## src/rtl/ram_port_arbiter.sv

```systemverilog
// Purpose: arbitrates two requesters (cache controller m0, refill/writeback m1) onto one
//          single-port sync-read RAM; round-robin fairness with optional burst lock.
// Latency: grant is combinational in the request cycle; read data returns one cycle later.
// Backpressure: an ungranted requester holds its request until it sees its gnt.
// Ports: clock/rst_n; per requester mX_req/we/lock/addr/wdata in, mX_gnt/rvalid/rdata out;
//        RAM side ram_addr/ram_din/ram_we out, ram_dout in.
module ram_port_arbiter #(
    parameter int AWIDTH = 3,
    parameter int DWIDTH = 32
) (
    input  logic              clock,
    input  logic              rst_n,
    input  logic              m0_req,
    input  logic              m0_we,
    input  logic              m0_lock,
    input  logic [AWIDTH-1:0] m0_addr,
    input  logic [DWIDTH-1:0] m0_wdata,
    output logic              m0_gnt,
    output logic              m0_rvalid,
    output logic [DWIDTH-1:0] m0_rdata,
    input  logic              m1_req,
    input  logic              m1_we,
    input  logic              m1_lock,
    input  logic [AWIDTH-1:0] m1_addr,
    input  logic [DWIDTH-1:0] m1_wdata,
    output logic              m1_gnt,
    output logic              m1_rvalid,
    output logic [DWIDTH-1:0] m1_rdata,
    output logic [AWIDTH-1:0] ram_addr,
    output logic [DWIDTH-1:0] ram_din,
    output logic              ram_we,
    input  logic [DWIDTH-1:0] ram_dout
);

    typedef enum logic [1:0] {
        IDLE = 2'd0,
        OWN0 = 2'd1,
        OWN1 = 2'd2
    } state_t;

    state_t state, next_state;
    logic   last_ptr, next_ptr;

    always_ff @(posedge clock or negedge rst_n) begin
        if (!rst_n) begin
            state    <= IDLE;
            last_ptr <= 1'b1;   // m0 wins the first tie after reset
        end else begin
            state    <= next_state;
            last_ptr <= next_ptr;
        end
    end

    always_comb begin
        m0_gnt     = 1'b0;
        m1_gnt     = 1'b0;
        next_state = state;
        next_ptr   = last_ptr;

        // Grants are suppressed while reset is asserted so nothing reaches the RAM.
        if (rst_n) begin
            case (state)
                OWN0: begin
                    if (m0_req) m0_gnt = 1'b1;
                    else        next_state = IDLE;   // owner released without an access
                end
                OWN1: begin
                    if (m1_req) m1_gnt = 1'b1;
                    else        next_state = IDLE;
                end
                default: begin
                    if (m0_req && m1_req) begin
                        m0_gnt = last_ptr;
                        m1_gnt = !last_ptr;
                    end else begin
                        m0_gnt = m0_req;
                        m1_gnt = m1_req;
                    end
                end
            endcase

            // Lock is only looked at for the requester that actually got the grant.
            if (m0_gnt) begin
                next_state = m0_lock ? OWN0 : IDLE;
                next_ptr   = 1'b0;
            end else if (m1_gnt) begin
                next_state = m1_lock ? OWN1 : IDLE;
                next_ptr   = 1'b1;
            end
        end
    end

    // No grant leaves m0's address on the bus as a harmless read.
    assign ram_addr = m1_gnt ? m1_addr  : m0_addr;
    assign ram_din  = m1_gnt ? m1_wdata : m0_wdata;
    assign ram_we   = (m0_gnt & m0_we) | (m1_gnt & m1_we);

    // One-cycle valid pulse per granted read, aligned with the RAM's registered output.
    always_ff @(posedge clock or negedge rst_n) begin
        if (!rst_n) begin
            m0_rvalid <= 1'b0;
            m1_rvalid <= 1'b0;
        end else begin
            m0_rvalid <= m0_gnt & ~m0_we;
            m1_rvalid <= m1_gnt & ~m1_we;
        end
    end

    assign m0_rdata = ram_dout;
    assign m1_rdata = ram_dout;

endmodule

```

## config.mk

```make
export PLATFORM = ihp-sg13g2
export DESIGN_NAME = ram_port_arbiter
export DESIGN_NICKNAME = d
export VERILOG_FILES = /design/src/rtl/ram_port_arbiter.sv
export SDC_FILE = /design/constraint.sdc
export NUM_CORES = 1
export LEC_CHECK = 0
export BUFFER_PORTS_ARGS = -buffer_cell sg13g2_buf_2
export CAP_MARGIN = 25
export CORE_MARGIN = 24
export CORE_UTILIZATION = 28
export DETAILED_ROUTE_END_ITERATION = 8
export GPL_TIMING_DRIVEN = 0
export HOLD_SLACK_MARGIN = 0.06
export MAX_ROUTING_LAYER = Metal4
export PLACE_DENSITY = 0.83
export SYNTH_ARGS = -nofsm -noshare
export SYNTH_HDL_FRONTEND = slang
export SYNTH_SLANG_ARGS = --single-unit
```

## constraint.sdc

```tcl
create_clock -name clock -period 1.6 [get_ports clock]
set_input_delay 0.4 -clock clock [delete_from_list [all_inputs] [get_ports clock]]
set_output_delay 0.4 -clock clock [all_outputs]
set_load 0.02 [all_outputs]
```

==> results.cfg, run 1 <==
[run_status]
status = finished, violations left
violations = negative setup slack

[timing]
fin_setup_tns_ps = -2624
setup_viol = 35
period_needed_ps = 1729
hold_violations = 0
max-slew-margin-rel_pct = 94.03
layout_setup_ws_ps = -129.5
slew_violations = 0
tightest_slew_ps = 149.7
rsz0062_at_grt = true
max_freq_mhz = 578.2
fin_worst_skew_ps = 0.6067
fin_crit_sh_pct = 108.1
drv_fanout = 0

[clock_tree]
insertion_delay_ps = 160
cts_inserted_buffers = 3
h-tree-depth = 1
cts_tree = done
cts_buffer_depth = 2
cts_sinks = 5
clk_pin_slew_worst_paths_ps = 30
cts_root_buf = buf_4

[min_path]
hold_path_class = reg2reg
worstHoldPathCells = 2
min_from = last_ptr$_DFFE_PN1P_

[route]
metal4_length_um = 145
metal3WireLength_um = 3889
via_per_inst = 4.207
routedWlPerCell_um = 31.44
vias = 1422
drt_iter0_drc = 73
drtPass1Iterations = 4
route.detailed.drc = 0
wl_um = 10630
wl_metal2_um = 6593
drtAntennaViolNets = 0

[synthesis]
synth_nets = 247
syn_area_per_cell_sq_um = 12.24
netlist_area_sq_um = 1677
synth_seq_cells = 5
syn_inst = 137
ys_types = 17
yosysSeqAreaShare_pct = 14.61
ys_warn_count = 1

[global_route]
grt_pass1_wl_um = 13920
grt_max_degree = 9
grt_usage_pct = 11.92
grt_pass1_vias = 1572
antenna_found_initial = 0
grt.overflow.total = 0

[power]
power.total_mw = 1.006
leakage_nw = 145.8
p_per_area_nw_per_um2 = 255.3
ir_drop_mv = 1.285

[worst_setup_path]
r2r_start = last_ptr$_DFFE_PN1P_
cp.required_ps = 1200
path_max_fanout = 7
reg2reg_depth = 9
endpoint_kind = primary output
worstSetupStartpointType = input port
cp.arrival_ps = 1330
path_class = in2out
critical_path.startpoint = m0_req

[placement]
hpwl_um = 9694
finalWeightedCongestion = 0.8053
port_buffers = 181

[final_layout]
final_common_cell = buf_2
n_fill_cell = 276
final_cell_mix = buf_2, buf_1, mux2_1, buf_8, buf_16
area_growth_syn_to_layout_pct = 135.2
final_nets = 449
drive_gt1_share_pct = 58.28
n_antenna_cell = 0

[die]
core-area_sq_um = 5550
die-area_sq_um = 15720
row_count = 19
die_w_um = 125.4
pin_count = 214
tap_cells = 0
die_h_um = 125.4
start_util_pct = 30.21

[run]
drv_cap = 0
[timing repair]
action                     4_1_cts  5_1_grt
setup buffers                    8        4
hold buffers                     0        0
gates resized for setup         25       16
pin swaps                        3        2
setup endpoints to repair       39       34
cloned                           0        0
[area by class of cell]
type                       instances  area, sq um  share of cell area [%]
multi-input combinational         60        869.1                   22.04
inverter                           4        21.77                  0.5522
timing repair buffer             198         2199                   55.78
buffer                            67        557.0                   14.13
clock buffer                       3        43.55                   1.104
sequential                         5        246.8                   6.259
clock inverter                     1        5.443                  0.1381
[registers in the layout, summed over array words and instances (netlist names)]
register	flops
m0_rvalid	1
last_ptr	1
state	2
m1_rvalid	1
[critical path, cell delays in order]
cell	delay [ps]
buf_16	50
nand2b_1	80
o21ai_1	140
a21oi_2	120
buf_8	100
buf_16	70
buf_16	70
buf_16	70
mux2_1	150
buf_8	90
[cells by family after synthesis]
| family | count (synthesis) | share of synthesized area [%] |
|---|---|---|
| DFF | 5 | 14.61 |
| buffers and inverters | 72 | 33.55 |
| muxes | 35 | 37.88 |
| and+or+nand+nor | 14 | 6.710 |
| AOI/OAI and AO/OA | 11 | 7.251 |
[per-layer routing]
metal   part of all wire (%)  GRT usage [%]
Metal5                     0              -
Metal4                   1.4              0
Metal3                    37          11.97
Metal2                    62          23.78
[through the flow]
stage / setup WS (ps) / hold slack, ps / std cells / cell area, sq um / utilization [%]
floorplan: 155.2 / 316.5 / 137 / 1677 / -
global placement: -10.46 / 338.6 / 318 / 3319 / 59.79
detailed placement: -632.3 / 364.9 / 323 / 3355 / 60.44
CTS: -102.2 / 365.4 / 335 / 3725 / 67.11
global route: -167.5 / 367.9 / 338 / 3943 / 71.04
finish: -129.5 / 353.5 / 338 / 3943 / 71.04
[synthesized netlist by cell type (all sizes together)]
| library cell | n | area, sq um |
|---|---|---|
| a21o | 3 | 38.10 |
| a21oi | 5 | 50.80 |
| a221oi | 1 | 14.52 |
| buf | 68 | 540.7 |
| dfrbpq | 5 | 244.9 |
| inv | 4 | 21.77 |
| mux2 | 35 | 635.0 |
| nand2 | 5 | 36.29 |
| nand2b | 1 | 9.072 |
| nand3 | 2 | 18.14 |
| nor2 | 3 | 21.77 |
| nor2b | 1 | 9.072 |
| nor3 | 2 | 18.14 |
| o21ai | 2 | 18.14 |
[power by group]
| part | switching, mW | internal (mW) |
|---|---|---|
| sequential | 0.0186 | 0.202 |
| clock | 0.0337 | 0.0701 |
| combinational | 0.290 | 0.392 |
| total | 0.343 | 0.664 |
[worst paths after layout]
check / slack (ps) / endpoint
hold / removal: 350 / last_ptr$_DFFE_PN1P_
hold reg to reg: 350 / last_ptr$_DFFE_PN1P_
min in group asynchronous: 440 / last_ptr$_DFFE_PN1P_
setup reg to reg: 410 / state[1]$_DFFE_PN0P_
setup / recovery: -130 / ram_din[23]
max in group asynchronous: 890 / m1_rvalid$_DFF_PN0_
(Power assumes the default switching activity.)
==> run 2: changes to the inputs <==
Settings changed: CELL_PAD_IN_SITES_DETAIL_PLACEMENT set to 1, CELL_PAD_IN_SITES_GLOBAL_PLACEMENT set to 1, CORE_ASPECT_RATIO set to 1.75, CORE_UTILIZATION 28 to 16, PLACE_DENSITY 0.83 to unset, PLACE_DENSITY_LB_ADDON set to 0.1, SKIP_CTS_REPAIR_TIMING set to 1.
==> run 2 against run 1 <==
Against the previous run:
- first-iteration DRC count decreased by 21%
- register-to-register slack improved by 170 ps
- highest routed layer unchanged
- the flow still finishes with violations (negative setup slack)
- critical path type unchanged
- sequential cell count unchanged
==> results.cfg, run 2 (synthesis gave the netlist of run 1 again) <==
[run_status]
status = finished, violations left
violations = negative setup slack

[global_route]
grt.overflow.total = 0
use_metal3_pct = 10.47
grt_use_metal4_pct = 0
top_usage_layer = Metal2
grt_pass1_vias = 1609
metal2_usage_pct = 16.73
grt_max_degree = 9
antenna_found_initial = 0
grt_pass1_wl_um = 15320
grt_usage_pct = 9.193

[worst_setup_path]
path_max_fanout = 8
cp-endpoint = ram_din[22]
path_class = in2out
cp.arrival_ps = 1320
critical_path.startpoint = m0_req
rr_endpoint = state[1]$_DFFE_PN0P_
cp.required_ps = 1200
endpoint_kind = primary output
reg2reg_depth = 7
rrSetupSlack_ps = 580
worstSetupStartpointType = input port
r2r_start = last_ptr$_DFFE_PN1P_

[placement]
finalWeightedCongestion = 0.7816
place_ws_ps = -671.9
port_buffers = 181
hpwl_um = 11200

[clock_tree]
cts_tree = done
h-tree-depth = 1
cts_sinks = 5
cts_inserted_buffers = 3
cts_buffer_depth = 2
clk_pin_slew_worst_paths_ps = 30
cts_root_buf = buf_4
insertion_delay_ps = 160

[timing]
layout_setup_ws_ps = -115.7
fin_worst_skew_ps = 1.675
period_needed_ps = 1716
hold_violations = 0
drv_fanout = 0
max_freq_mhz = 582.9
tightest_slew_ps = 164.7
setup_viol = 29
max-slew-margin-rel_pct = 93.43
rsz0062_at_grt = true
fin_crit_sh_pct = 107.2
slew_violations = 0
hold_slack_ps = 339.6

[die]
die_h_um = 183.4
start_util_pct = 16.40
die_w_um = 125.4
die-area_sq_um = 23000
core-area_sq_um = 10220
row_count = 35
tap_cells = 0
pin_count = 214

[power]
p_seq_share_pct = 21.8
power.total_mw = 1.006
p_int_mw = 0.6599
ir_drop_mv = 1.081
share_comb_of_total_power_pct = 67.7
leakage_nw = 397.8
p_per_area_nw_per_um2 = 256.3
clkPwrFrac_pct = 10.6
power.switching_mw = 0.3454
swShare_pct = 34.34

[route]
wl_um = 11900
route.detailed.drc = 0
via_per_inst = 4.338
metal4_length_um = 65
wl_metal2_um = 6606
drtPass1Iterations = 4
routedWlPerCell_um = 35.64
drt_iter0_drc = 58
drtAntennaViolNets = 0
vias = 1449
metal3WireLength_um = 5232

[final_layout]
final_common_cell = buf_2
n_antenna_cell = 0
final_nets = 445
area_growth_syn_to_layout_pct = 134.1
drive_gt1_share_pct = 58.98
final_cell_mix = buf_2, buf_1, mux2_1, buf_8, buf_4
regMostFlops = state
largest_register_ffs = 2

[min_path]
hold_path_class = reg2reg
min_from = last_ptr$_DFFE_PN1P_

[run]
drv_cap = 0
[run 2: worst min path at each step]
stage                     depth (start not counted)                   end  slack (ps)
final                                             2  last_ptr$_DFFE_PN1P_         340
after CTS                                         2   m1_rvalid$_DFF_PN0_         360
after global routing                              2  last_ptr$_DFFE_PN1P_         360
after global placement                            2  last_ptr$_DFFE_PN1P_         350
after floorplan                                   2  last_ptr$_DFFE_PN1P_         320
after detailed placement                          2  last_ptr$_DFFE_PN1P_         360
[run 2: final cells by class]
| cell class | count | area [sq um] |
|---|---|---|
| plain buffers | 68 | 571.5 |
| clock buffers | 3 | 43.55 |
| clock inverters | 1 | 5.443 |
| fillers | 805 | 6300 |
| inverters | 4 | 21.77 |
| multi-input cells | 60 | 872.7 |
| flip-flops and latches | 5 | 246.8 |
| repair buffers | 193 | 2163 |
[run 2: metal layers]
metal / share of wire, % / up-vias
Metal1: - / 792
Metal2: 55 / 653
Metal3: 44 / 4
Metal4: 0.55 / 0
Metal5: 0 / -
[run 2: worst max-delay path, cell delays in order]
cell and delay [ps]:
buf_16 50, nand2b_1 70, o21ai_1 130, a21oi_2 110, buf_8 100, buf_16 70
buf_16 70, buf_16 70, mux2_1 150, buf_8 90
[run 2: power groups by stage]
stage | Clock [mW] | Combinational, mW | Sequential [mW]
after CTS | 0.108 | 0.558 | 0.217
after detailed placement | 0 | 0.556 | 0.218
final | 0.107 | 0.680 | 0.219
after floorplan | 0 | 0.307 | 0.214
after global routing | 0.113 | 0.722 | 0.221
after global placement | 0 | 0.548 | 0.218
[run 2: per-stage QoR]
step / utilization (%) / instance area, sq um / setup TNS, ps / cells
CTS: 33.29 / 3404 / -13850 / 327
global placement: 32.46 / 3319 / -133.0 / 318
detailed placement: 32.81 / 3355 / -13860 / 323
finish: 38.39 / 3925 / -1872 / 334
global route: 38.39 / 3925 / -3695 / 334
floorplan: - / 1677 / 0 / 137
==> run 3: changes to the inputs <==
Settings changed: RECOVER_POWER set to 25, SKIP_CTS_REPAIR_TIMING 1 to unset.
==> run 3 against run 2 <==
Against the previous run:
- the flow still finishes with violations (negative setup slack)
- final cell count rose by 0.60%
- via count grew 2.0%
- register-to-register slack worse by 90 ps
- wire length up 3.0%
- hold slack improved by 2.9 ps
- critical path depth did not move
- setup slack worse by 2.7 ps
- first-iteration DRC count is 48% higher
- sequential cell count unchanged
- clock skew is 0.91 ps lower
- global-route usage rose by 0.41 points
- critical endpoint unchanged
- largest power group unchanged
- highest routed layer unchanged
==> results.cfg, run 3 (synthesis gave the netlist of run 1 again) <==
[final_layout]
drive_gt1_share_pct = 55.36
final_common_cell = buf_2
largest_register_ffs = 2
n_fill_cell = 802
area_growth_syn_to_layout_pct = 143.9
fin_area_sq_um = 4090
multiInputGateArea_sq_um = 872.7
regMostFlops = state
n_antenna_cell = 0
final_nets = 447
final_cell_mix = buf_2, buf_1, mux2_1, buf_8, buf_16
regArea_sq_um = 246.8

[timing]
tightest_slew_ps = 176.0
fin_worst_skew_ps = 0.7653
layout_setup_ws_ps = -118.4
slew_violations = 0
fin_crit_sh_pct = 107.4
max-slew-margin-rel_pct = 92.98
drv_fanout = 0
period_needed_ps = 1718
hold_violations = 0
rsz0062_at_grt = true
setup_viol = 36
hold_slack_ps = 342.4
max_freq_mhz = 581.9

[run_status]
status = finished, violations left
violations = negative setup slack

[worst_setup_path]
cp.required_ps = 1200
path_cells = buf_16, nand2b_1, o21ai_1, a21oi_2, buf_8, buf_16, buf_16, buf_16, mux2_1, buf_8
cp.arrival_ps = 1320
path_max_fanout = 8
path_class = in2out
endpoint_kind = primary output
worstSetupStartpointType = input port
path_buf_inv = 6
crit_slowest_cell = mux2_1
crit_top_cell = buf_16
critPathMaxStageDelay_ps = 150
cp_top_family = buffers and inverters

[die]
start_util_pct = 16.40
tap_cells = 0
die-area_sq_um = 23000
row_count = 35
die_h_um = 183.4
pin_count = 214
core-area_sq_um = 10220
die_w_um = 125.4

[route]
wl_um = 12260
drtPass1Iterations = 3
drtAntennaViolNets = 0
vias = 1478
routedWlPerCell_um = 36.50
drt_iter0_drc = 86
via_per_inst = 4.399
route.detailed.drc = 0

[clock_tree]
cts_sinks = 5
cts_buffer_depth = 2
h-tree-depth = 1
insertion_delay_ps = 160
clk_pin_slew_worst_paths_ps = 30
cts_tree = done
cts_hold_buf = 0
cts_root_buf = buf_4
cts_inserted_buffers = 3

[power]
p_int_mw = 0.7024
p_seq_share_pct = 20.7
clkPwrFrac_pct = 10.2
share_comb_of_total_power_pct = 69.1
leakage_nw = 392.0
power.switching_mw = 0.3613
swShare_pct = 33.95
p_per_area_nw_per_um2 = 260.2
ir_drop_mv = 1.355

[global_route]
grt_pass1_wl_um = 15880
grt.overflow.total = 0
grt_usage_pct = 9.603
grt_pass1_vias = 1626
grt_max_degree = 9
antenna_found_initial = 0

[placement]
placed_area_sq_um = 3355
hpwl_um = 11200
port_buffers = 181
finalWeightedCongestion = 0.7816

[run]
drv_cap = 0

[min_path]
hold_path_class = reg2reg
run 3: path summary, 6_finish.rpt:
path                                      startpoint  slack, ps  depth (start not counted)                   end
worst max-delay path                          m0_req       -120                         10           ram_din[22]
worst min-delay path            last_ptr$_DFFE_PN1P_        340                          2  last_ptr$_DFFE_PN1P_
worst max register to register  last_ptr$_DFFE_PN1P_        490                          8  state[1]$_DFFE_PN0P_
worst min register to register  last_ptr$_DFFE_PN1P_        340                          2  last_ptr$_DFFE_PN1P_
max in group asynchronous                      rst_n        870                          3   m1_rvalid$_DFF_PN0_
min in group asynchronous                      rst_n        430                          1  last_ptr$_DFFE_PN1P_
run 3: layout make-up:
cell class,count,area share [%]
timing repair buffer,197,57.85
multi-input combinational,60,21.34
buffer,66,13.04
sequential,5,6.034
clock buffer,3,1.065
inverter,4,0.5324
clock inverter,1,0.1331
run 3: per-layer routing:
metal | routed length [um] | track usage (%)
Metal4 | 18 | 0
Metal5 | 0 | -
Metal2 | 6979 | 18.02
Metal3 | 5264 | 10.51
run 3: what timing repair did:
action	CTS	global route
resized for setup	49	12
pin swaps	3	2
setup buffers	9	2
setup endpoints to repair	37	38
run 3: metrics by stage:
stage               setup TNS, ps  utilization, %  instances  setup WS (ps)  power [mW]
floorplan                       0               -        137          155.2      0.5218
global placement           -133.0           32.46        318         -26.33      0.7655
detailed placement         -13860           32.81        323         -671.9      0.7743
CTS                         -1921           39.50        336         -97.57       1.049
global route                -4451           40.00        336         -169.2       1.116
finish                      -2632           40.00        336         -118.4       1.064
run 3: tightest hold or removal path, cell delays in order (launching register included):
cell,delay (ps)
dfrbpq_2,210
inv_1,40
a221oi_1,60
run 3: power groups by stage:
| stage | clock [mW] | combinational (mW) | sequential (mW) |
|---|---|---|---|
| 2_1_floorplan | 0 | 0.307 | 0.214 |
| 3_3_place_gp | 0 | 0.548 | 0.218 |
| 3_5_place_dp | 0 | 0.556 | 0.218 |
| 4_1_cts | 0.108 | 0.724 | 0.217 |
| 5_1_grt | 0.117 | 0.777 | 0.222 |
| 6_report | 0.108 | 0.736 | 0.220 |
